**config.mk**
```make
export PLATFORM = asap7
export DESIGN_NAME = paddle_button_conditioner_flat
export DESIGN_NICKNAME = d
export VERILOG_FILES = /design/src/rtl/paddle_button_conditioner_if.sv /design/src/rtl/paddle_button_conditioner.sv /design/src/flat_wrapper.sv
export SDC_FILE = /design/constraint.sdc
export NUM_CORES = 1
export LEC_CHECK = 0
export ABC_AREA = 1
export BUFFER_PORTS_ARGS = -buffer_cell BUFx2_ASAP7_75t_R
export CORE_MARGIN = 3
export CORE_UTILIZATION = 35
export CORNER = BC
export CTS_CLUSTER_DIAMETER = 5
export DETAILED_ROUTE_END_ITERATION = 8
export GPL_ROUTABILITY_DRIVEN = 0
export PLACE_DENSITY = 0.62
export SYNTH_ARGS = -nofsm -noshare
export SYNTH_HDL_FRONTEND = slang
export SYNTH_SLANG_ARGS = --single-unit
```
**constraint.sdc**
```tcl
# times in ps, capacitances in fF
create_clock -name clk -period 330 [get_ports clk]
set_clock_uncertainty 10 [all_clocks]
set_input_delay 33 -clock clk [delete_from_list [all_inputs] [get_ports clk]]
set_output_delay 33 -clock clk [all_outputs]
set_load 1 [all_outputs]
```
**src/rtl/paddle_button_conditioner_if.sv**
```systemverilog
// ----------------------------------------------------------------------------
// paddle_button_conditioner_if
//
// Purpose:
//   Groups the button-side and paddle-side signals of the paddle button
//   conditioner so the block and its user connect through one bundle.
//
// Signals:
//   btn_up    raw, asynchronous, bouncing up button (1 = pressed)
//   btn_down  raw, asynchronous, bouncing down button (1 = pressed)
//   up        one-clock pulse: step paddle up
//   down      one-clock pulse: step paddle down
//   held      debounced button levels {down_db, up_db}
//
// Modports:
//   master  the side that owns the buttons and consumes the pulses
//   slave   the conditioner itself
// ----------------------------------------------------------------------------
interface paddle_button_conditioner_if;

    logic       btn_up;
    logic       btn_down;
    logic       up;
    logic       down;
    logic [1:0] held;

    modport master (
        output btn_up,
        output btn_down,
        input  up,
        input  down,
        input  held
    );

    modport slave (
        input  btn_up,
        input  btn_down,
        output up,
        output down,
        output held
    );

endinterface

```
**src/rtl/paddle_button_conditioner.sv**
```systemverilog
// ----------------------------------------------------------------------------
// paddle_button_conditioner
//
// Purpose:
//   Turns two raw push-buttons into up/down step commands for the paddle
//   controller. Each button is synchronised with two flops and debounced;
//   a debounced press then produces a single one-clock command pulse.
//   Holding a button auto-repeats the pulse at a fixed rate when the
//   PADDLE_AUTO_REPEAT_EN macro is defined; without it, every debounced
//   press produces exactly one pulse and the repeat counter does not exist.
//   Pressing both buttons together suppresses all pulses until both are
//   released.
//
// Parameters:
//   DEBOUNCE_CYCLES  consecutive stable cycles before a debounced level
//                    changes (>= 1)
//   REPEAT_DELAY     cycles from first pulse to first auto-repeat pulse
//                    (>= 1, only with PADDLE_AUTO_REPEAT_EN)
//   REPEAT_RATE      cycles between later auto-repeat pulses
//                    (>= 1, only with PADDLE_AUTO_REPEAT_EN)
//
// Ports:
//   clk    in   system clock, all logic on posedge
//   reset  in   asynchronous reset, active low (0 = reset asserted)
//   bus    slave modport of paddle_button_conditioner_if:
//            btn_up/btn_down in, up/down pulses out, held[1:0] out
//
// Configuration macro:
//   PADDLE_AUTO_REPEAT_EN  defined: hold-to-repeat enabled
//                          undefined: one pulse per debounced press
// ----------------------------------------------------------------------------
module paddle_button_conditioner #(
    parameter logic [15:0] DEBOUNCE_CYCLES = 16'd50000
`ifdef PADDLE_AUTO_REPEAT_EN
    ,
    parameter logic [23:0] REPEAT_DELAY    = 24'd5000000,
    parameter logic [23:0] REPEAT_RATE     = 24'd2500000
`endif
) (
    input  logic                          clk,
    input  logic                          reset,
    paddle_button_conditioner_if.slave    bus
);

    typedef enum logic [1:0] {
        IDLE,
        HOLD_UP,
        HOLD_DN,
        WAIT_REL
    } state_t;

    // Index 0 is the up button, index 1 the down button throughout.
    logic [1:0]  raw;
    logic [1:0]  sync_a;
    logic [1:0]  sync_b;
    logic [1:0]  db;
    logic [1:0]  db_next;
    logic [15:0] db_cnt [2];

    logic        up_lvl;
    logic        dn_lvl;

    state_t      state;
    state_t      state_next;
    logic        up_q;
    logic        down_q;
    logic        up_next;
    logic        down_next;

`ifdef PADDLE_AUTO_REPEAT_EN
    logic [23:0] rep_ctr;
    logic [23:0] rep_ctr_next;
`endif

    assign raw = {bus.btn_down, bus.btn_up};

    // Two-flop synchroniser; only sync_b feeds any further logic.
    always_ff @(posedge clk or negedge reset) begin
        if (!reset) begin
            sync_a <= 2'b00;
            sync_b <= 2'b00;
        end else begin
            sync_a <= raw;
            sync_b <= sync_a;
        end
    end

    // Debounced level about to be registered. The FSM steers on this
    // value so that the first pulse and the held level change together.
    always_comb begin
        db_next = db;
        for (int i = 0; i < 2; i++) begin
            if ((sync_b[i] != db[i]) && (db_cnt[i] >= DEBOUNCE_CYCLES)) begin
                db_next[i] = sync_b[i];
            end
        end
    end

    // Debounce counters: cleared whenever the synchronised level agrees
    // with the debounced one or a change is accepted, otherwise counting
    // up and saturating rather than wrapping.
    always_ff @(posedge clk or negedge reset) begin
        if (!reset) begin
            db        <= 2'b00;
            db_cnt[0] <= 16'd0;
            db_cnt[1] <= 16'd0;
        end else begin
            db <= db_next;
            for (int i = 0; i < 2; i++) begin
                if ((sync_b[i] == db[i]) || (db_cnt[i] >= DEBOUNCE_CYCLES)) begin
                    db_cnt[i] <= 16'd0;
                end else if (db_cnt[i] != 16'hFFFF) begin
                    db_cnt[i] <= db_cnt[i] + 16'd1;
                end
            end
        end
    end

    assign up_lvl = db_next[0];
    assign dn_lvl = db_next[1];

    // State register plus the registered command pulses and repeat counter.
    always_ff @(posedge clk or negedge reset) begin
        if (!reset) begin
            state   <= IDLE;
            up_q    <= 1'b0;
            down_q  <= 1'b0;
`ifdef PADDLE_AUTO_REPEAT_EN
            rep_ctr <= 24'd0;
`endif
        end else begin
            state   <= state_next;
            up_q    <= up_next;
            down_q  <= down_next;
`ifdef PADDLE_AUTO_REPEAT_EN
            rep_ctr <= rep_ctr_next;
`endif
        end
    end

    // Next-state logic. A conflicting press from either state parks the
    // machine in WAIT_REL, which only exits once both buttons are up.
    always_comb begin
        state_next = state;
        case (state)
            IDLE: begin
                if (up_lvl && !dn_lvl) begin
                    state_next = HOLD_UP;
                end else if (dn_lvl && !up_lvl) begin
                    state_next = HOLD_DN;
                end else if (up_lvl && dn_lvl) begin
                    state_next = WAIT_REL;
                end
            end
            HOLD_UP: begin
                if (!up_lvl) begin
                    state_next = IDLE;
                end else if (dn_lvl) begin
                    state_next = WAIT_REL;
                end
            end
            HOLD_DN: begin
                if (!dn_lvl) begin
                    state_next = IDLE;
                end else if (up_lvl) begin
                    state_next = WAIT_REL;
                end
            end
            WAIT_REL: begin
                if (!up_lvl && !dn_lvl) begin
                    state_next = IDLE;
                end
            end
            default: begin
                state_next = IDLE;
            end
        endcase
    end

`ifdef PADDLE_AUTO_REPEAT_EN
    // Output logic with auto-repeat. The counter is loaded on the first
    // pulse and counts down while the button stays the sole one held;
    // reaching 1 fires a repeat and reloads the shorter repeat period.
    always_comb begin
        up_next      = 1'b0;
        down_next    = 1'b0;
        rep_ctr_next = rep_ctr;
        case (state)
            IDLE: begin
                if (up_lvl && !dn_lvl) begin
                    up_next      = 1'b1;
                    rep_ctr_next = REPEAT_DELAY;
                end else if (dn_lvl && !up_lvl) begin
                    down_next    = 1'b1;
                    rep_ctr_next = REPEAT_DELAY;
                end
            end
            HOLD_UP: begin
                if (up_lvl && !dn_lvl) begin
                    if (rep_ctr == 24'd1) begin
                        up_next      = 1'b1;
                        rep_ctr_next = REPEAT_RATE;
                    end else if (rep_ctr != 24'd0) begin
                        rep_ctr_next = rep_ctr - 24'd1;
                    end
                end
            end
            HOLD_DN: begin
                if (dn_lvl && !up_lvl) begin
                    if (rep_ctr == 24'd1) begin
                        down_next    = 1'b1;
                        rep_ctr_next = REPEAT_RATE;
                    end else if (rep_ctr != 24'd0) begin
                        rep_ctr_next = rep_ctr - 24'd1;
                    end
                end
            end
            default: begin
                rep_ctr_next = rep_ctr;
            end
        endcase
    end
`else
    // Output logic without auto-repeat: only the IDLE exit pulses, so a
    // held button yields exactly one command.
    always_comb begin
        up_next   = 1'b0;
        down_next = 1'b0;
        if (state == IDLE) begin
            if (up_lvl && !dn_lvl) begin
                up_next = 1'b1;
            end else if (dn_lvl && !up_lvl) begin
                down_next = 1'b1;
            end
        end
    end
`endif

    assign bus.up   = up_q;
    assign bus.down = down_q;
    assign bus.held = db;

endmodule

```
**src/flat_wrapper.sv**
```systemverilog
// flat-port wrapper written by rule: the top's interface ports become plain ports
module paddle_button_conditioner_flat 
#(
    parameter logic [15:0] DEBOUNCE_CYCLES = 16'd50000

)
  (clk, reset, bus_btn_up, bus_btn_down, bus_up, bus_down, bus_held);
  paddle_button_conditioner_if bus_i ();
  input  logic clk;
  input  logic reset;
  input wire logic [$bits(bus_i.btn_up)-1:0] bus_btn_up;
  input wire logic [$bits(bus_i.btn_down)-1:0] bus_btn_down;
  output wire logic [$bits(bus_i.up)-1:0] bus_up;
  output wire logic [$bits(bus_i.down)-1:0] bus_down;
  output wire logic [$bits(bus_i.held)-1:0] bus_held;
  assign bus_i.btn_up = bus_btn_up;
  assign bus_i.btn_down = bus_btn_down;
  assign bus_up = bus_i.up;
  assign bus_down = bus_i.down;
  assign bus_held = bus_i.held;
  paddle_button_conditioner #(.DEBOUNCE_CYCLES(DEBOUNCE_CYCLES)) u_core (.clk(clk), .reset(reset), .bus(bus_i));
endmodule
```
**asap7_excerpts/config.mk**
```make
# From asap7/config.mk (excerpt)
# The design's config.mk overrides what is set with ?=.
export DONT_USE_CELLS          = *x1p*_ASAP7* *xp*_ASAP7*
export DONT_USE_CELLS          += SDF* ICG*
export IO_PLACER_H             ?= M4
export IO_PLACER_V             ?= M5
export PLACE_DENSITY ?= 0.60
export MIN_ROUTING_LAYER       ?= M2
export MIN_CLK_ROUTING_LAYER   ?= M4
export MAX_ROUTING_LAYER       ?= M7
```
**asap7_excerpts/tech.lef**
```lef
# From asap7/lef/asap7_tech_1x_201209.lef (excerpt)
LAYER M1
  TYPE ROUTING ;
  DIRECTION VERTICAL ;
  PITCH 0.036 ;
  WIDTH 0.018 ;
END M1
LAYER M2
  TYPE ROUTING ;
  DIRECTION HORIZONTAL ;
  WIDTH 0.018 ;
  PITCH 0.045 0.036 ;
END M2
LAYER M3
  TYPE ROUTING ;
  DIRECTION VERTICAL ;
  PITCH 0.036 ;
  WIDTH 0.018 ;
END M3
LAYER M4
  TYPE ROUTING ;
  DIRECTION HORIZONTAL ;
  PITCH 0.048 ;
  WIDTH 0.024 ;
END M4
LAYER M5
  TYPE ROUTING ;
  DIRECTION VERTICAL ;
  PITCH 0.048 ;
  WIDTH 0.024 ;
END M5
LAYER M6
  TYPE ROUTING ;
  DIRECTION HORIZONTAL ;
  PITCH 0.064 ;
  WIDTH 0.032 ;
END M6
LAYER M7
  TYPE ROUTING ;
  DIRECTION VERTICAL ;
  PITCH 0.064 ;
  WIDTH 0.032 ;
  TYPE ROUTING ;
  DIRECTION VERTICAL ;
END M7
# From asap7/lef/asap7sc7p5t_28_R_1x_220121a.lef (excerpt)
SITE asap7sc7p5t
  CLASS CORE ;
  SIZE 0.054 BY 0.270 ;
END asap7sc7p5t
```
**asap7_excerpts/setRC.tcl**
```tcl
# From asap7/setRC.tcl (excerpt)
# kohm/um and fF/um, for estimates until the routed wires are extracted.
set_layer_rc -layer M2 -resistance 4.62311E-02 -capacitance 1.84542E-01
set_layer_rc -layer M3 -resistance 3.63251E-02 -capacitance 1.53955E-01
set_layer_rc -layer M4 -resistance 2.03083E-02 -capacitance 1.89434E-01
set_layer_rc -layer M5 -resistance 1.93005E-02 -capacitance 1.71593E-01
set_layer_rc -layer M6 -resistance 1.18619E-02 -capacitance 1.76146E-01
set_layer_rc -layer M7 -resistance 1.25311E-02 -capacitance 1.47030E-01
set_wire_rc -signal -resistance 3.23151E-02 -capacitance 1.73323E-01
set_wire_rc -clock -resistance 5.13971E-02 -capacitance 1.44549E-01
```
**asap7_excerpts/cells.lib**
```liberty
/* An excerpt, not the whole library; the values are those that the flow read. It holds, for a
   selection of cell families, the type with the most instances after synthesis of run 1. It also
   covers part of the worst setup path after synthesis of run 1. Delay tables are given for some
   arcs of that path, cut to the rows and columns near its slews and loads. The other tables are
   samples, cut to their first index points. All files have the units and conditions of the first.
   Other cells, attributes and tables are omitted. */
/* asap7/lib/NLDM/asap7sc7p5t_INVBUF_RVT_FF_nldm_220122.lib.gz */
library (asap7sc7p5t_INVBUF_RVT_FF_nldm_211120) {
  delay_model : table_lookup;
  capacitive_load_unit (1,ff);
  leakage_power_unit : "1pW";
  time_unit : "1ps";
  voltage_unit : "1V";
  input_threshold_pct_fall : 50;
  input_threshold_pct_rise : 50;
  nom_temperature : 0;
  nom_voltage : 0.77;
  output_threshold_pct_fall : 50;
  output_threshold_pct_rise : 50;
  slew_lower_threshold_pct_fall : 10;
  slew_lower_threshold_pct_rise : 10;
  slew_upper_threshold_pct_fall : 90;
  slew_upper_threshold_pct_rise : 90;
  operating_conditions (PVT_0P77V_0C) {
    process : 1;
    temperature : 0;
    voltage : 0.77;
  }
  cell (INVx1_ASAP7_75t_R) {
    area : 0.04374;
    leakage_power () {
      value : 32.6162;
    }
    pin (Y) {
      direction : output;
      function : "!A";
      max_capacitance : 46.08;
    }
    pin (A) {
      direction : input;
      capacitance : 0.683716;
    }
  }
}
/* asap7/lib/NLDM/asap7sc7p5t_OA_RVT_FF_nldm_211120.lib.gz */
library (asap7sc7p5t_OA_RVT_FF_nldm_211120) {
  cell (OAI21x1_ASAP7_75t_R) {
    area : 0.11664;
    leakage_power () {
      value : 91.5746;
    }
    pin (Y) {
      direction : output;
      function : "(!A1 * !A2) + (!B)";
      max_capacitance : 46.08;
    }
    pin (A1) {
      direction : input;
      capacitance : 1.23921;
    }
    pin (A2) {
      direction : input;
      capacitance : 1.07892;
    }
    pin (B) {
      direction : input;
      capacitance : 1.37889;
    }
  }
}
/* asap7/lib/NLDM/asap7sc7p5t_SIMPLE_RVT_FF_nldm_211120.lib.gz */
library (asap7sc7p5t_SIMPLE_RVT_FF_nldm_250407) {
  lu_table_template (delay_template_7x7) {
    variable_1 : input_net_transition;
    variable_2 : total_output_net_capacitance;
  }
  cell (AND3x2_ASAP7_75t_R) {
    area : 0.10206;
    pin (Y) {
      direction : output;
      function : "(A * B * C)";
      max_capacitance : 92.16;
      timing () {
        related_pin : "A";
        timing_sense : positive_unate;
        timing_type : combinational;
        cell_rise (delay_template_7x7) {
          index_1 ("5, 10, 20");
          index_2 ("1.44, 2.88");
          values ( \
            "19.7908, 22.7188", \
            "21.0839, 24.0122", \
            "23.8646, 26.776" \
          );
        }
      }
    }
    pin (A) {
      direction : input;
      capacitance : 0.654126;
    }
    pin (B) {
      direction : input;
      capacitance : 0.612335;
    }
    pin (C) {
      direction : input;
      capacitance : 0.645518;
    }
  }
  cell (NAND2x1_ASAP7_75t_R) {
    area : 0.08748;
    cell_leakage_power : 73.0228;
    leakage_power () {
      value : 73.0228;
    }
    pin (Y) {
      direction : output;
      function : "(!A) + (!B)";
      max_capacitance : 46.08;
      timing () {
        related_pin : "B";
        timing_sense : negative_unate;
        timing_type : combinational;
        cell_rise (delay_template_7x7) {
          index_1 ("10, 20, 40");
          index_2 ("0.72, 1.44");
          values ( \
            "7.80387, 9.91639", \
            "10.0462, 12.84", \
            "13.3297, 16.99" \
          );
        }
      }
    }
    pin (A) {
      direction : input;
      capacitance : 1.07898;
    }
    pin (B) {
      direction : input;
      capacitance : 1.08055;
    }
  }
  cell (NAND3x2_ASAP7_75t_R) {
    area : 0.2916;
    pin (Y) {
      direction : output;
      function : "(!A) + (!B) + (!C)";
      max_capacitance : 92.16;
      timing () {
        related_pin : "A";
        timing_sense : negative_unate;
        timing_type : combinational;
        cell_rise (delay_template_7x7) {
          index_1 ("10, 20");
          index_2 ("1.44, 2.88, 5.76");
          values ( \
            "8.98486, 11.1313, 15.2641", \
            "11.4915, 14.1875, 18.5609" \
          );
        }
      }
    }
    pin (A) {
      direction : input;
      capacitance : 2.8911;
    }
    pin (B) {
      direction : input;
      capacitance : 2.82094;
    }
    pin (C) {
      direction : input;
      capacitance : 2.6173;
    }
  }
  cell (NOR2x1_ASAP7_75t_R) {
    area : 0.08748;
    cell_leakage_power : 45.8729;
    leakage_power () {
      value : 45.8729;
    }
    pin (Y) {
      direction : output;
      function : "(!A * !B)";
      max_capacitance : 46.08;
      timing () {
        related_pin : "B";
        timing_sense : negative_unate;
        timing_type : combinational;
        cell_fall (delay_template_7x7) {
          index_1 ("10, 20, 40, 80");
          index_2 ("1.44, 2.88");
          values ( \
            "9.07232, 12.5792", \
            "11.4265, 15.6103", \
            "14.5169, 20.0074", \
            "18.6409, 25.8586" \
          );
        }
      }
    }
    pin (A) {
      direction : input;
      capacitance : 1.08944;
    }
    pin (B) {
      direction : input;
      capacitance : 1.10419;
    }
  }
  cell (NOR2x2_ASAP7_75t_R) {
    area : 0.1458;
    pin (Y) {
      direction : output;
      function : "(!A * !B)";
      max_capacitance : 92.16;
      timing () {
        related_pin : "B";
        timing_sense : negative_unate;
        timing_type : combinational;
        cell_fall (delay_template_7x7) {
          index_1 ("10, 20, 40");
          index_2 ("1.44, 2.88, 5.76");
          values ( \
            "7.20706, 9.18673, 12.7118", \
            "8.93499, 11.553, 15.7468", \
            "11.2469, 14.6501, 20.1329" \
          );
        }
      }
    }
    pin (A) {
      direction : input;
      capacitance : 2.10831;
    }
    pin (B) {
      direction : input;
      capacitance : 2.22658;
    }
  }
}
/* asap7/lib/NLDM/asap7sc7p5t_SEQ_RVT_FF_nldm_220123.lib */
library (asap7sc7p5t_SEQ_RVT_FF_nldm_220123) {
  lu_table_template (delay_template_7x7) {
    variable_1 : input_net_transition;
    variable_2 : total_output_net_capacitance;
  }
  power_lut_template (passive_power_template_7x1) {
    variable_1 : input_transition_time;
  }
  cell (DFFASRHQNx1_ASAP7_75t_R) {
    area : 0.37908;
    leakage_power () {
      value : 190.671;
    }
    pin (QN) {
      direction : output;
      function : "IQN";
      max_capacitance : 46.08;
      timing () {
        related_pin : "CLK";
        timing_sense : non_unate;
        timing_type : rising_edge;
        cell_rise (delay_template_7x7) {
          index_1 ("5, 10, 20");
          index_2 ("1.44, 2.88");
          values ( \
            "40.4758, 46.3054", \
            "42.001, 47.8334", \
            "44.7092, 50.5411" \
          );
        }
      }
    }
    pin (CLK) {
      direction : input;
      capacitance : 0.503152;
      internal_power () {
        when : "(!D * !RESETN * !SETN * !QN)";
        rise_power (passive_power_template_7x1) {
          index_1 ("5, 10");
          values ( \
            "0.3345, 0.32966" \
          );
        }
      }
    }
    pin (D) {
      direction : input;
      capacitance : 0.623429;
    }
    pin (RESETN) {
      direction : input;
      capacitance : 0.802909;
    }
    pin (SETN) {
      direction : input;
      capacitance : 1.16446;
    }
    ff (IQN,IQNN) {
      clear : "!SETN";
      clocked_on : "CLK";
      next_state : "!D";
      preset : "!RESETN";
    }
  }
}
```
Cells and area after synthesis of run 1, for the excerpt's cell types
cells by type
  library cell      number  total area (µm²)
  DFFASRHQNx1       42      15.921
  INVx1             35      1.531
  NAND2x1           30      2.624
  NOR2x1            23      2.012
  OAI21x1           16      1.866
  NOR2x2            8       1.166
  NAND3x2           1       0.292
  AND3x2            1       0.102
  other types (17)  63      6.794
  total             219     32.309

Slew, load and delay along the worst setup path after synthesis of run 1
OpenSTA, ideal clock, no wires.

launch
  path kind = flip-flop to flip-flop
  launch clock arrival = 0.0 ps

arcs
  library cell  arc      edges       input slew (ps)  fanout  load capacitance (fF)  cell delay (ps)
  DFFASRHQNx1   CLK->QN  rise->rise  0.0              3       2.76                   44.3
  NOR2x1        B->Y     rise->fall  26.7             2       2.72                   16.6
  NAND2x2       A->Y     fall->rise  20.6             5       6.46                   19.9
  NOR2x2        B->Y     rise->fall  26.4             3       4.66                   15.4
  NAND3x2       A->Y     fall->rise  18.0             5       5.65                   17.7
  NOR2x2        B->Y     rise->fall  29.4             4       4.53                   15.8
  NAND2x1       B->Y     fall->rise  18.4             1       0.65                   9.4
  AND3x2        A->Y     rise->rise  10.7             1       0.62                   19.6

at the end point
  data arrival time = 158.7 ps
  data required time = 305.2 ps
  slack = 146.5 ps

==> summary.md, run 1 <==
| Metric | Value |
|---|---|
| Residual overflow from global routing | `0` |
| Worst-Skew Late Latency | `between 40 and 50 ps` |
| Die Span Y | `roughly 16 um` |
| Count of non-filler cells in the finished layout | `about 350` |
| Remaining DRCs | `0` |
| Die X | `15.61 um` |
| Worst hold slack | `approximately 1.3 ps` |
| Routed length per instance | `between 1 and 1.5 um` |
| Critical path's slowest cell | `DFFASRHQNx1` |
| Worst path required time | `~350 ps` |
| Hold_buf cts | `6` |
| Least-Margin Pin Slew | `between 100 and 150 ps` |
| Hold Fails Final Rpt | `0` |
| CP Launch Point | `u_core.db_cnt[24]$_DFF_PN0_` |
| Critical path type | `reg2reg` |
| Synth top area cells | `DFFASRHQNx1 49%, NAND2x1 8.1%, NOR2x1 6.2%` |
| Setup tns final | `0 ps` |
| RR Startpoint | `u_core.db_cnt[24]$_DFF_PN0_` |
| Clock power share | `0.455` |
| Drt pass-1 iters | `3` |
| CTS tree | `done` |
| Overall Global Routing Usage | `0.02338` |
| First-pass GRT wire length | `770 um` |
| Max_cap viols | `0` |
| Peak supply drop | `roughly 2.2 mV` |
| Port buffer count | `7` |
| Slew headroom | `0.5654` |
| Fmax | `between 4000 and 5000 MHz` |
| Syn Area/Cell | `around 0.15 um^2` |
| Die area | `243.6 um^2` |
| Status | `finished clean` |
| Gate power share | `0.082` |
| CTS Buffer Depth | `2` |
| Leakage power | `between 15 and 20 nW` |
| Setup crit start kind | `flop` |
| Clk root buf | `BUFx2` |
| Post-synthesis cell area | `around 32 um^2` |
| RSZ-0062 raised after global routing | `no` |
| Synth warn | `1` |
| Seq cells post-synth | `between 40 and 50` |
| Top cell by count, worst path | `NOR2x1` |
| TritonCTS buffer count | `5` |
| Asr flop ratio synth | `1.000` |
| Switching pwr | `between 80 and 90 uW` |
| H-tree Lvls | `2` |
| Final instance area | `37.41 um^2` |
| HP Class | `in2async` |
| Top-area cell type share of the netlist area | `0.4928` |
| DRT iter0 DRCs | `33` |
| Sw frac | `0.3419` |
| Pre-CTS setup slack | `~100 ps` |
| Flop pwr share | `0.463` |
| Main synth FF type | `DFFASRHQNx1` |
| Largest net degree at the start of global routing | `between 40 and 50` |
| Post-synth top area cell | `DFFASRHQNx1` |
| Ratio of cells with drive above 1 in the final layout | `0.1733` |
| M4 usage | `0.01165` |
| DP Area | `between 30 and 40 um^2` |
| Tcrit/Tclk final | `0.6928` |
| Diode count | `0` |
| Synth unique cells | `25` |
| M3 Usage GRT | `0.04226` |
| NumNets Final | `280` |
| Wirelength, routed | `441 um` |
| Seq/Total Area, Yosys | `0.4928` |
| Initial Utilization | `0.3682` |
| Crit path cell chain | `NOR2x2, NAND2x2, OAI21x1, NOR2x1, INVx1, AO21x1, NOR2x1` |
| Worst-path maximum fanout | `14` |
| DPL Wire Length | `~320 um` |
| Final setup vio count | `0` |
| Fin. max-slew vios | `0` |
| Fillers | `between 400 and 500` |
| Vias in the first global route | `roughly 1700` |
| Routed Antenna Nets | `0` |
| Vias per Instance | `roughly 5.4` |
| Clock slew at reported path FFs | `about 32 ps` |
| Pwr/cell area | `6746 nW/um^2` |
| Core area | `between 80 and 90 um^2` |
| Setup ws final | `roughly 100 ps` |
| Crit. End Element | `flop` |
| M2 GRT Util | `0.05419` |
| Post-Synthesis Cells | `between 200 and 250` |
| Post-CTS Resized | `0` |
| Largest stage delay, worst path | `between 50 and 60 ps` |
| Post-CTS Repair Setup Buffers | `0` |
| Synthesis-to-layout area growth | `15.80%` |
| Final min period | `around 230 ps` |
| Num ports | `8` |
| Clock Sinks | `42` |
| R2r worst-path depth | `7` |
| Vias | `1849` |
| Critical Path AT | `248 ps` |
| Dpl cells | `roughly 330` |
| Row cnt | `34` |
| Power Internal | `roughly 170 uW` |
| Gr busiest metal | `M2` |
## layer usage
metal  part of all wire  wire length [um]
M6                    0                 0
M7                    0                 0
M4                0.070                31
M3                 0.49               215
M2                 0.42               184
M5                0.023                10
## sequential cells by signal, indices dropped and copies added, names as in the netlist
register and count:
u_core.bus.down 1, u_core.bus.held 2, u_core.bus.up 1, u_core.db_cnt 32, u_core.state 2, u_core.sync_a 2, u_core.sync_b 2
## logic make-up (layout without fill, tap and decap cells)
logic type,Yosys count,count (layout),synth area share
buffers and inverters,40,57,0.06227
and+or+nand+nor,101,101,0.3177
DFF,42,42,0.4928
AOI/OAI and AO/OA,32,32,0.1110
xor gates and xnor gates,3,3,0.01489
other,1,42,0.001354
## worst max-delay path, delay by kind of cell, from the launching register on
kind | cells | cell delay, ps
AND/OR/NAND/NOR | 4 | 83
AO/OA/AOI/OAI | 2 | 35
buffers and inverters | 1 | 27
flip-flops | 1 | 58
## layout make-up
| class | instances | area [um^2] | share of cell area |
|---|---|---|---|
| clock buffer | 6 | 0.5978 | 0.01598 |
| clock inverter | 2 | 0.1895 | 0.005066 |
| inverter | 36 | 1.604 | 0.04287 |
| multi-input combinational | 136 | 14.33 | 0.3831 |
| sequential | 42 | 15.92 | 0.4256 |
| tap | 68 | 1.983 | 0.05300 |
| tie | 42 | 1.837 | 0.04910 |
| timing repair buffer | 13 | 0.9477 | 0.02533 |
## through the flow
stage | power (mW) | util
floorplan | 0.1346 | -
global placement | 0.1396 | 0.4124
CTS | 0.2552 | 0.4264
global route | 0.2615 | 0.4264
finish | 0.2524 | 0.4264
detailed placement | 0.1397 | 0.4124
## synth_stat cells, types with 4 or more instances
master,instances
INVx1,35
AND2x2,4
AO21x1,4
NAND3x1,4
NOR2x2,8
AND3x1,15
OR4x1,5
DFFASRHQNx1,42
OAI21x1,16
NAND2x1,30
NOR2x1,23
AOI21x1,10
## power by group through the flow
stage | clock (mW) | combinational, mW | sequential, mW
final | 0.115 | 0.0208 | 0.117
after floorplan | 0 | 0.0144 | 0.120
after CTS | 0.118 | 0.0208 | 0.117
after global placement | 0 | 0.0192 | 0.120
after global routing | 0.122 | 0.0224 | 0.117
after detailed placement | 0 | 0.0192 | 0.120
## path summary, 6_finish.rpt
path / slack [ps] / endpoint
worst max-delay path: 101 / u_core.db_cnt[23]$_DFF_PN0_
worst min-delay path: 1 / u_core.state[0]$_DFFE_PN0P_
worst max register to register: 101 / u_core.db_cnt[23]$_DFF_PN0_
worst min register to register: 21 / u_core.sync_b[1]$_DFF_PN0_
max in group asynchronous: 277 / u_core.db_cnt[0]$_DFF_PN0_
min in group clk: 13 / u_core.sync_a[0]$_DFF_PN0_
## cells in the final DEF (no fill, tap or decap)
cell,instances
INVx3,1
DFFASRHQNx1,42
INVx1,35
XNOR2x2,3
OAI21x1,16
AND3x2,1
NAND2x2,3
OR3x1,1
NOR2x1,23
AO21x1,4
NAND2x1,30
BUFx2,18
NAND3x2,1
AND2x4,1
AOI21x1,10
INVx4,1
OR2x2,3
OR4x1,5
NOR2x2,8
TIEHIx1,42
NOR3x1,2
AND3x1,15
NAND3x1,4
OA21x2,2
AND2x2,4
INVx5,1
BUFx12,1
Power figures use the tool's default switching activity.
==> run 2, diff against run 1 <==
ABC_AREA = 0   (was 1)
PLACE_DENSITY = 0.64   (was 0.62)
clock period = 210 ps   (was 330 ps; I/O delays follow)
==> summary.md, run 2 <==
| Metric | Value |
|---|---|
| Status | `finished, violations left` |
| Failing checks | `setup timing` |
| Clock Sinks | `42 (unchanged)` |
| Clk root buf | `BUFx2` |
| Num ports | `8 (unchanged)` |
| Diode count | `0 (unchanged)` |
| Commonest cells in the netlist | `42 x DFFASRHQNx1, 28 x AND3x1, 22 x NAND2x1` |
| Max reg flops | `32 (unchanged)` |
| Hold Fails Final Rpt | `0 (unchanged)` |
| Worst-path maximum fanout | `3 (-11)` |
| Switching pwr | `120.6 uW (+40%)` |
| M2 GRT Util | `0.05620 (+0.002005)` |
| Setup tns final | `-48.11 ps (-48.11 ps)` |
| Cell with the most instances after synthesis | `DFFASRHQNx1` |
| Tcrit/Tclk final | `1.046 (+0.3533)` |
| Seq/Total Area, Yosys | `0.5549 (+0.06210)` |
| Sw frac | `0.2918 (-0.05010)` |
| CP top delay family | `simple AND/OR/NAND/NOR gates` |
| RSZ-0062 raised after global routing | `yes` |
| Peak supply drop | `2.891 mV (+33%)` |
| Residual overflow from global routing | `0 (unchanged)` |
| Die X | `15.05 um (-3.5%)` |
| NumNets Final | `274 (-2.1%)` |
| M2 wire length | `188 um (+2.2%)` |
| Fin. max-slew vios | `0 (unchanged)` |
| Worst path required time | `227 ps (-122 ps)` |
| Synth top area cells | `DFFASRHQNx1 55%, AND3x1 8.5%, NAND2x1 6.7%` |
| First-pass GRT wire length | `756 um (-1.8%)` |
| Wirelength, routed | `445 um (+0.91%)` |
| Vias per Instance | `5.549 (+3.5%)` |
| Post-synth top area cell | `DFFASRHQNx1` |
| Post-synthesis cell area | `28.69 um^2 (-11%)` |
| M4 usage | `0.008105 (-0.003549)` |
| Main synth FF type | `DFFASRHQNx1` |
| Critical Path AT | `237 ps (-11 ps)` |
| Seq cells post-synth | `42 (unchanged)` |
| Ratio of cells with drive above 1 in the final layout | `0.3395 (+0.1662)` |
| CTS Buffer Depth | `2 (unchanged)` |
| Setup crit start kind | `flop` |
| Buf/Inv on CP | `1 (unchanged)` |
| Core area | `77.92 um^2 (-11%)` |
| Gr busiest metal | `M2` |
| Synth warn | `1 (unchanged)` |
| Final setup vio count | `8 (+8)` |
| Asr flop ratio synth | `1.000 (unchanged)` |
| Leakage power | `19.56 nW (+28%)` |
| M3 Usage GRT | `0.04710 (+0.004834)` |
| Largest net degree at the start of global routing | `43 (unchanged)` |
| Setup ws final | `-9.677 ps (-111.1 ps)` |
| Critical path type | `reg2reg` |
| Flop pwr share | `0.441 (-0.022)` |
| Remaining DRCs | `0 (unchanged)` |
| Most frequent cells in the layout | `42 x DFFASRHQNx1, 42 x TIEHIx1, 34 x BUFx3` |
| Slew headroom | `0.5755 (+0.01001)` |
| HP Class | `in2async` |
| Least-Margin Pin Slew | `135.9 ps (-3.202 ps)` |
| Row cnt | `32 (-5.9%)` |
| Pwr/cell area | `11140 nW/um^2 (+65%)` |
| Max_cap viols | `0 (unchanged)` |
| Routed length per instance | `1.328 um (+3.9%)` |
| DPL Wire Length | `325.9 um (+1.5%)` |
| Drt pass-1 iters | `2 (-1)` |
| DR WL M4 | `25 um (-19%)` |
| Vias | `1859 (+0.54%)` |
| Syn Area/Cell | `0.1630 um^2 (+11%)` |
| Crit. End Element | `flop` |
| Overall Global Routing Usage | `0.02506 (+0.001677)` |
| Final Power | `413.2 uW (+64%)` |
| Gate power share | `0.100 (+0.018)` |
| Post-Synthesis Cells | `176 (-20%)` |
| Top-area cell type share of the netlist area | `0.5549 (+0.06210)` |
| DRT iter0 DRCs | `58 (+76%)` |
| Power Internal | `292.6 uW (+76%)` |
| M3 Wirelength | `216 um (+0.47%)` |
| Clock power share | `0.459 (+0.004)` |
| TritonCTS buffer count | `5 (unchanged)` |
| Top reg by flops | `u_core.db_cnt` |
| Final min period | `219.7 ps (-8.934 ps)` |
| Die area | `226.6 um^2 (-7.0%)` |
| Clock slew at reported path FFs | `28 ps (-5 ps)` |
| Critical path's slowest cell | `DFFASRHQNx1` |
| Die Span Y | `15.05 um (-3.5%)` |
| Synthesis-to-layout area growth | `29.32%` |
| Port buffer count | `7 (unchanged)` |
| Pre-CTS setup slack | `-23.62 ps (-127.8 ps)` |
| Synth unique cells | `24 (-4.0%)` |
| Crit path cell chain | `OR5x1, OR5x1, OR5x1, BUFx3, OAI21x1, AND2x2` |
| Vias in the first global route | `1712 (-1.4%)` |
| Fmax | `4552 MHz (+4.1%)` |
| Routed Antenna Nets | `0 (unchanged)` |
| H-tree Lvls | `2 (unchanged)` |
| Largest stage delay, worst path | `46 ps (-12 ps)` |
| Worst-Skew Late Latency | `40 ps (-2 ps)` |
| Initial Utilization | `0.3683 (about the same)` |
| Top cell by count, worst path | `OR5x1` |
| CTS tree | `done` |
[run 2: cell types whose count changed in the layout (fill, tap and decap cells not counted), sizes merged, moves of 6 or more]
cell | previous run | this run
INV | 38 | 11
BUF | 19 | 56
AOI21 | 10 | 1
AND3 | 16 | 28
OR2 | 3 | 12
OAI21 | 16 | 6
OR3 | 1 | 8
NAND2 | 33 | 22
NOR2 | 31 | 3
OR5 | 0 | 6
[run 2: power groups by stage]
stage	Combinational [mW]	Clock, mW	Sequential [mW]
global route	0.0441	0.202	0.183
floorplan	0.0215	0	0.191
CTS	0.0413	0.194	0.182
finish	0.0411	0.190	0.182
detailed placement	0.0384	0	0.188
global placement	0.0382	0	0.188
[run 2: kinds of logic (layout without fill, tap and decap cells)]
kind of cell / Yosys count / count (layout) / synth area share
other: 1 / 42 / 0.001524
flip-flops: 42 / 42 / 0.5549
XOR/XNOR: 6 / 6 / 0.03354
AND/OR/NAND/NOR: 95 / 95 / 0.3028
buffers and inverters: 13 / 67 / 0.02185
AO/OA/AOI/OAI: 19 / 19 / 0.08537
[run 2: path summary, 6_finish.rpt]
check                      slack [ps]                           to                  startpoint  depth (start not counted)
setup / recovery                  -10  u_core.db_cnt[15]$_DFF_PN0_  u_core.db_cnt[0]$_DFF_PN0_                          6
hold / removal                      1  u_core.db_cnt[19]$_DFF_PN0_                       reset                          2
setup reg to reg                  -10  u_core.db_cnt[15]$_DFF_PN0_  u_core.db_cnt[0]$_DFF_PN0_                          6
hold reg to reg                    21   u_core.sync_b[1]$_DFF_PN0_  u_core.sync_a[1]$_DFF_PN0_                          1
max in group asynchronous         158   u_core.sync_b[1]$_DFF_PN0_                       reset                          2
min in group clk                    3   u_core.sync_a[1]$_DFF_PN0_                bus_btn_down                          4
[run 2: cell type report]
type                            instances  area, um^2
Sequential cell                        42       15.92
Tie cell                               42       1.837
Fill cell                             415       40.81
Clock buffer                            8      0.8894
Tap cell                               64       1.866
Inverter                               11      0.4811
Multi-Input combinational cell        120       12.12
Timing Repair Buffer                   48       3.995
[run 2: stage by stage]
stage	std cells	utilization	cell area [um^2]	hold slack, ps
after CTS	332	0.4727	36.83	2.200
after global routing	335	0.4762	37.11	0.8694
final	335	0.4762	37.11	1.310
after floorplan	217	-	30.49	-5.904
after global placement	314	0.4513	35.17	12.28
after detailed placement	314	0.4513	35.17	12.29
[run 2: repair_timing]
item / CTS / global route
hold buffers: 7 / 0
endpoints found under the hold margin: 44 / 0
setup buffers: 3 / 3
resized for setup: 0 / 1
pin swaps: 8 / 7
cloned: 0 / 0
setup endpoints to repair: 9 / 13
[run 2: worst register-to-register path, stage by stage, from the launching register on]
cell and delay [ps]:
DFFASRHQNx1 46, OR5x1 37, OR5x1 39, OR5x1 34, BUFx3 17, OAI21x1 8
AND2x2 17
[run 2: layer usage]
metal,part of all wire,vias to the layer above
M7,0,-
M6,0,0
M5,0.031,0
M4,0.056,7
M3,0.49,48
M2,0.42,1054
M1,-,750
==> run 3, diff against run 2 <==
CELL_PAD_IN_SITES_DETAIL_PLACEMENT = 1   (was default)
CELL_PAD_IN_SITES_GLOBAL_PLACEMENT = 2   (was default)
CORE_MARGIN = default   (was 3)
PLACE_DENSITY = 0.8   (was 0.64)
REMOVE_ABC_BUFFERS = 1   (was default)
==> summary.md, run 3 (synthesis gave the netlist of run 2 again) <==
| Metric | Value |
|---|---|
| Status | `finished, violations left` |
| Failing checks | `hold timing, setup timing` |
| Fillers | `542 (+31%)` |
| Gate power share | `0.107 (+0.007)` |
| Setup crit start kind | `flop` |
| Die Span Y | `11.05 um (-27%)` |
| Critical path type | `reg2reg` |
| NumNets Final | `274 (unchanged)` |
| Wirelength, routed | `489 um (+9.9%)` |
| Num ports | `8 (unchanged)` |
| DPL Wire Length | `352.5 um (+8.2%)` |
| Routed length per instance | `1.451 um (+9.2%)` |
| Core area | `80.35 um^2 (+3.1%)` |
| Count of non-filler cells in the finished layout | `337 (+0.60%)` |
| Worst hold slack | `-4.338 ps (-5.648 ps)` |
| Tcrit/Tclk final | `1.054 (+0.008202)` |
| TritonCTS buffer count | `5 (unchanged)` |
| CTS tree | `done` |
| Least-Margin Pin Slew | `149.5 ps (+13.65 ps)` |
| RSZ-0062 raised after global routing | `yes` |
| Most frequent cells in the layout | `42 x DFFASRHQNx1, 42 x TIEHIx1, 33 x BUFx3` |
| Row cnt | `33 (+3.1%)` |
| Flop pwr share | `0.453 (+0.012)` |
| Max_cap viols | `0 (unchanged)` |
| Dpl cells | `314 (unchanged)` |
| Ratio of cells with drive above 1 in the final layout | `0.3432 (+0.003690)` |
| Clock slew at reported path FFs | `29 ps (+2 ps)` |
| Residual overflow from global routing | `0 (unchanged)` |
| Switching pwr | `129.9 uW (+7.7%)` |
| Vias in the first global route | `1926 (+13%)` |
| Final Power | `402.4 uW (-2.6%)` |
| Final setup vio count | `8 (unchanged)` |
| Clock power share | `0.440 (-0.019)` |
| Clock Sinks | `42 (unchanged)` |
| Vias per Instance | `5.656 (+1.9%)` |
| Setup tns final | `-58.07 ps (-9.964 ps)` |
| Drt pass-1 iters | `3 (+1)` |
| Initial Utilization | `0.3571 (-0.01116)` |
| Area of the multi-input gates | `12.19 um^2 (+0.60%)` |
| First-pass GRT wire length | `835 um (+10%)` |
| Diode count | `0 (unchanged)` |
| Worst path required time | `227 ps (about the same)` |
| Routed Antenna Nets | `0 (unchanged)` |
| Pwr/cell area | `10840 nW/um^2 (-2.6%)` |
| Top reg by flops | `u_core.db_cnt` |
| Hold Fails Final Rpt | `4 (+4)` |
| Final instance area | `37.11 um^2 (unchanged)` |
| Clk root buf | `BUFx2` |
| Max reg flops | `32 (unchanged)` |
| Fin. max-slew vios | `0 (unchanged)` |
| Remaining DRCs | `0 (unchanged)` |
| Critical Path AT | `239 ps (+2 ps)` |
| Power Internal | `272.5 uW (-6.9%)` |
| DRT iter0 DRCs | `47 (-19%)` |
| Peak supply drop | `2.972 mV (+2.8%)` |
| Overall Global Routing Usage | `0.05283 (+0.02777)` |
| Slew headroom | `0.5328 (-0.04267)` |
| HP Class | `in2async` |
| Sw frac | `0.3227 (+0.03095)` |
| DP Area | `35.05 um^2 (-0.33%)` |
| Register area | `15.92 um^2 (unchanged)` |
| Port buffer count | `7 (unchanged)` |
| H-tree Lvls | `2 (unchanged)` |
| Vias | `1906 (+2.5%)` |
| Crit. End Element | `flop` |
| Leakage power | `19.53 nW (-0.13%)` |
| Setup slack, reg-to-reg | `-11 ps (-2 ps)` |
| Setup ws final | `-11.40 ps (-1.722 ps)` |
| Synthesis-to-layout area growth | `29.32% (unchanged)` |
| Worst-Skew Late Latency | `40 ps (about the same)` |
| Die area | `122.2 um^2 (-46%)` |
| CTS Buffer Depth | `2 (unchanged)` |
| Worst-path maximum fanout | `2 (-1)` |
| Final min period | `221.4 ps (+1.722 ps)` |
| Die X | `11.05 um (-27%)` |
| Largest net degree at the start of global routing | `43 (unchanged)` |
| Fmax | `4517 MHz (-0.78%)` |
==> run 3: path summary, 6_finish.rpt <==
check / endpoint / start / cells after the start
max: u_core.db_cnt[15]$_DFF_PN0_ / u_core.db_cnt[0]$_DFF_PN0_ / 6
min: u_core.db_cnt[19]$_DFF_PN0_ / reset / 2
max reg2reg: u_core.db_cnt[15]$_DFF_PN0_ / u_core.db_cnt[0]$_DFF_PN0_ / 6
min reg2reg: u_core.sync_b[0]$_DFF_PN0_ / u_core.sync_a[0]$_DFF_PN0_ / 1
max in group asynchronous: u_core.sync_a[0]$_DFF_PN0_ / reset / 2
min in group clk: u_core.sync_a[0]$_DFF_PN0_ / bus_btn_up / 4
==> run 3: through the flow <==
stage	utilization	setup WS, ps
floorplan	-	-39.13
global placement	0.4362	-7.864
detailed placement	0.4362	-8.671
CTS	0.4555	-11.94
global route	0.4618	-16.35
finish	0.4618	-11.40
==> run 3: worst max-delay path: stages, from the launching register on <==
cell         delay (ps)
DFFASRHQNx1          47
OR5x1                37
OR5x1                37
OR5x1                37
BUFx3                17
OAI21x1               8
AND2x2               16
==> run 3: metal layers <==
metal	global-route usage	vias up	wire [um]
M7	0	-	0
M6	0	0	0
M5	0.01331	0	7
M4	0.01610	8	26
M3	0.1163	53	272
M2	0.1105	1095	183
M1	-	750	-
==> run 3: final cells by class <==
cell class,instances,area share
Sequential cell,42,0.4291
Multi-Input combinational cell,120,0.3285
Timing Repair Buffer,48,0.1073
Tap cell,66,0.05187
Tie cell,42,0.04951
Clock buffer,7,0.01807
Inverter,11,0.01297
Clock inverter,1,0.002750
==> run 3: power by group through the flow <==
stage,Combinational (mW),Sequential (mW),Clock [mW]
2_1_floorplan,0.0208,0.191,0
3_3_place_gp,0.0378,0.188,0
3_5_place_dp,0.0380,0.188,0
4_1_cts,0.0421,0.182,0.182
5_1_grt,0.0457,0.183,0.189
6_report,0.0430,0.182,0.177
==> run 3: what timing repair did <==
action / CTS / global route
setup buffers: 3 / 4
hold buffers: 7 / 1
endpoints found under the hold margin: 44 / 1
endpoints found under the setup margin: 8 / 12
gates resized for setup: 0 / 3
pin swaps: 8 / 4
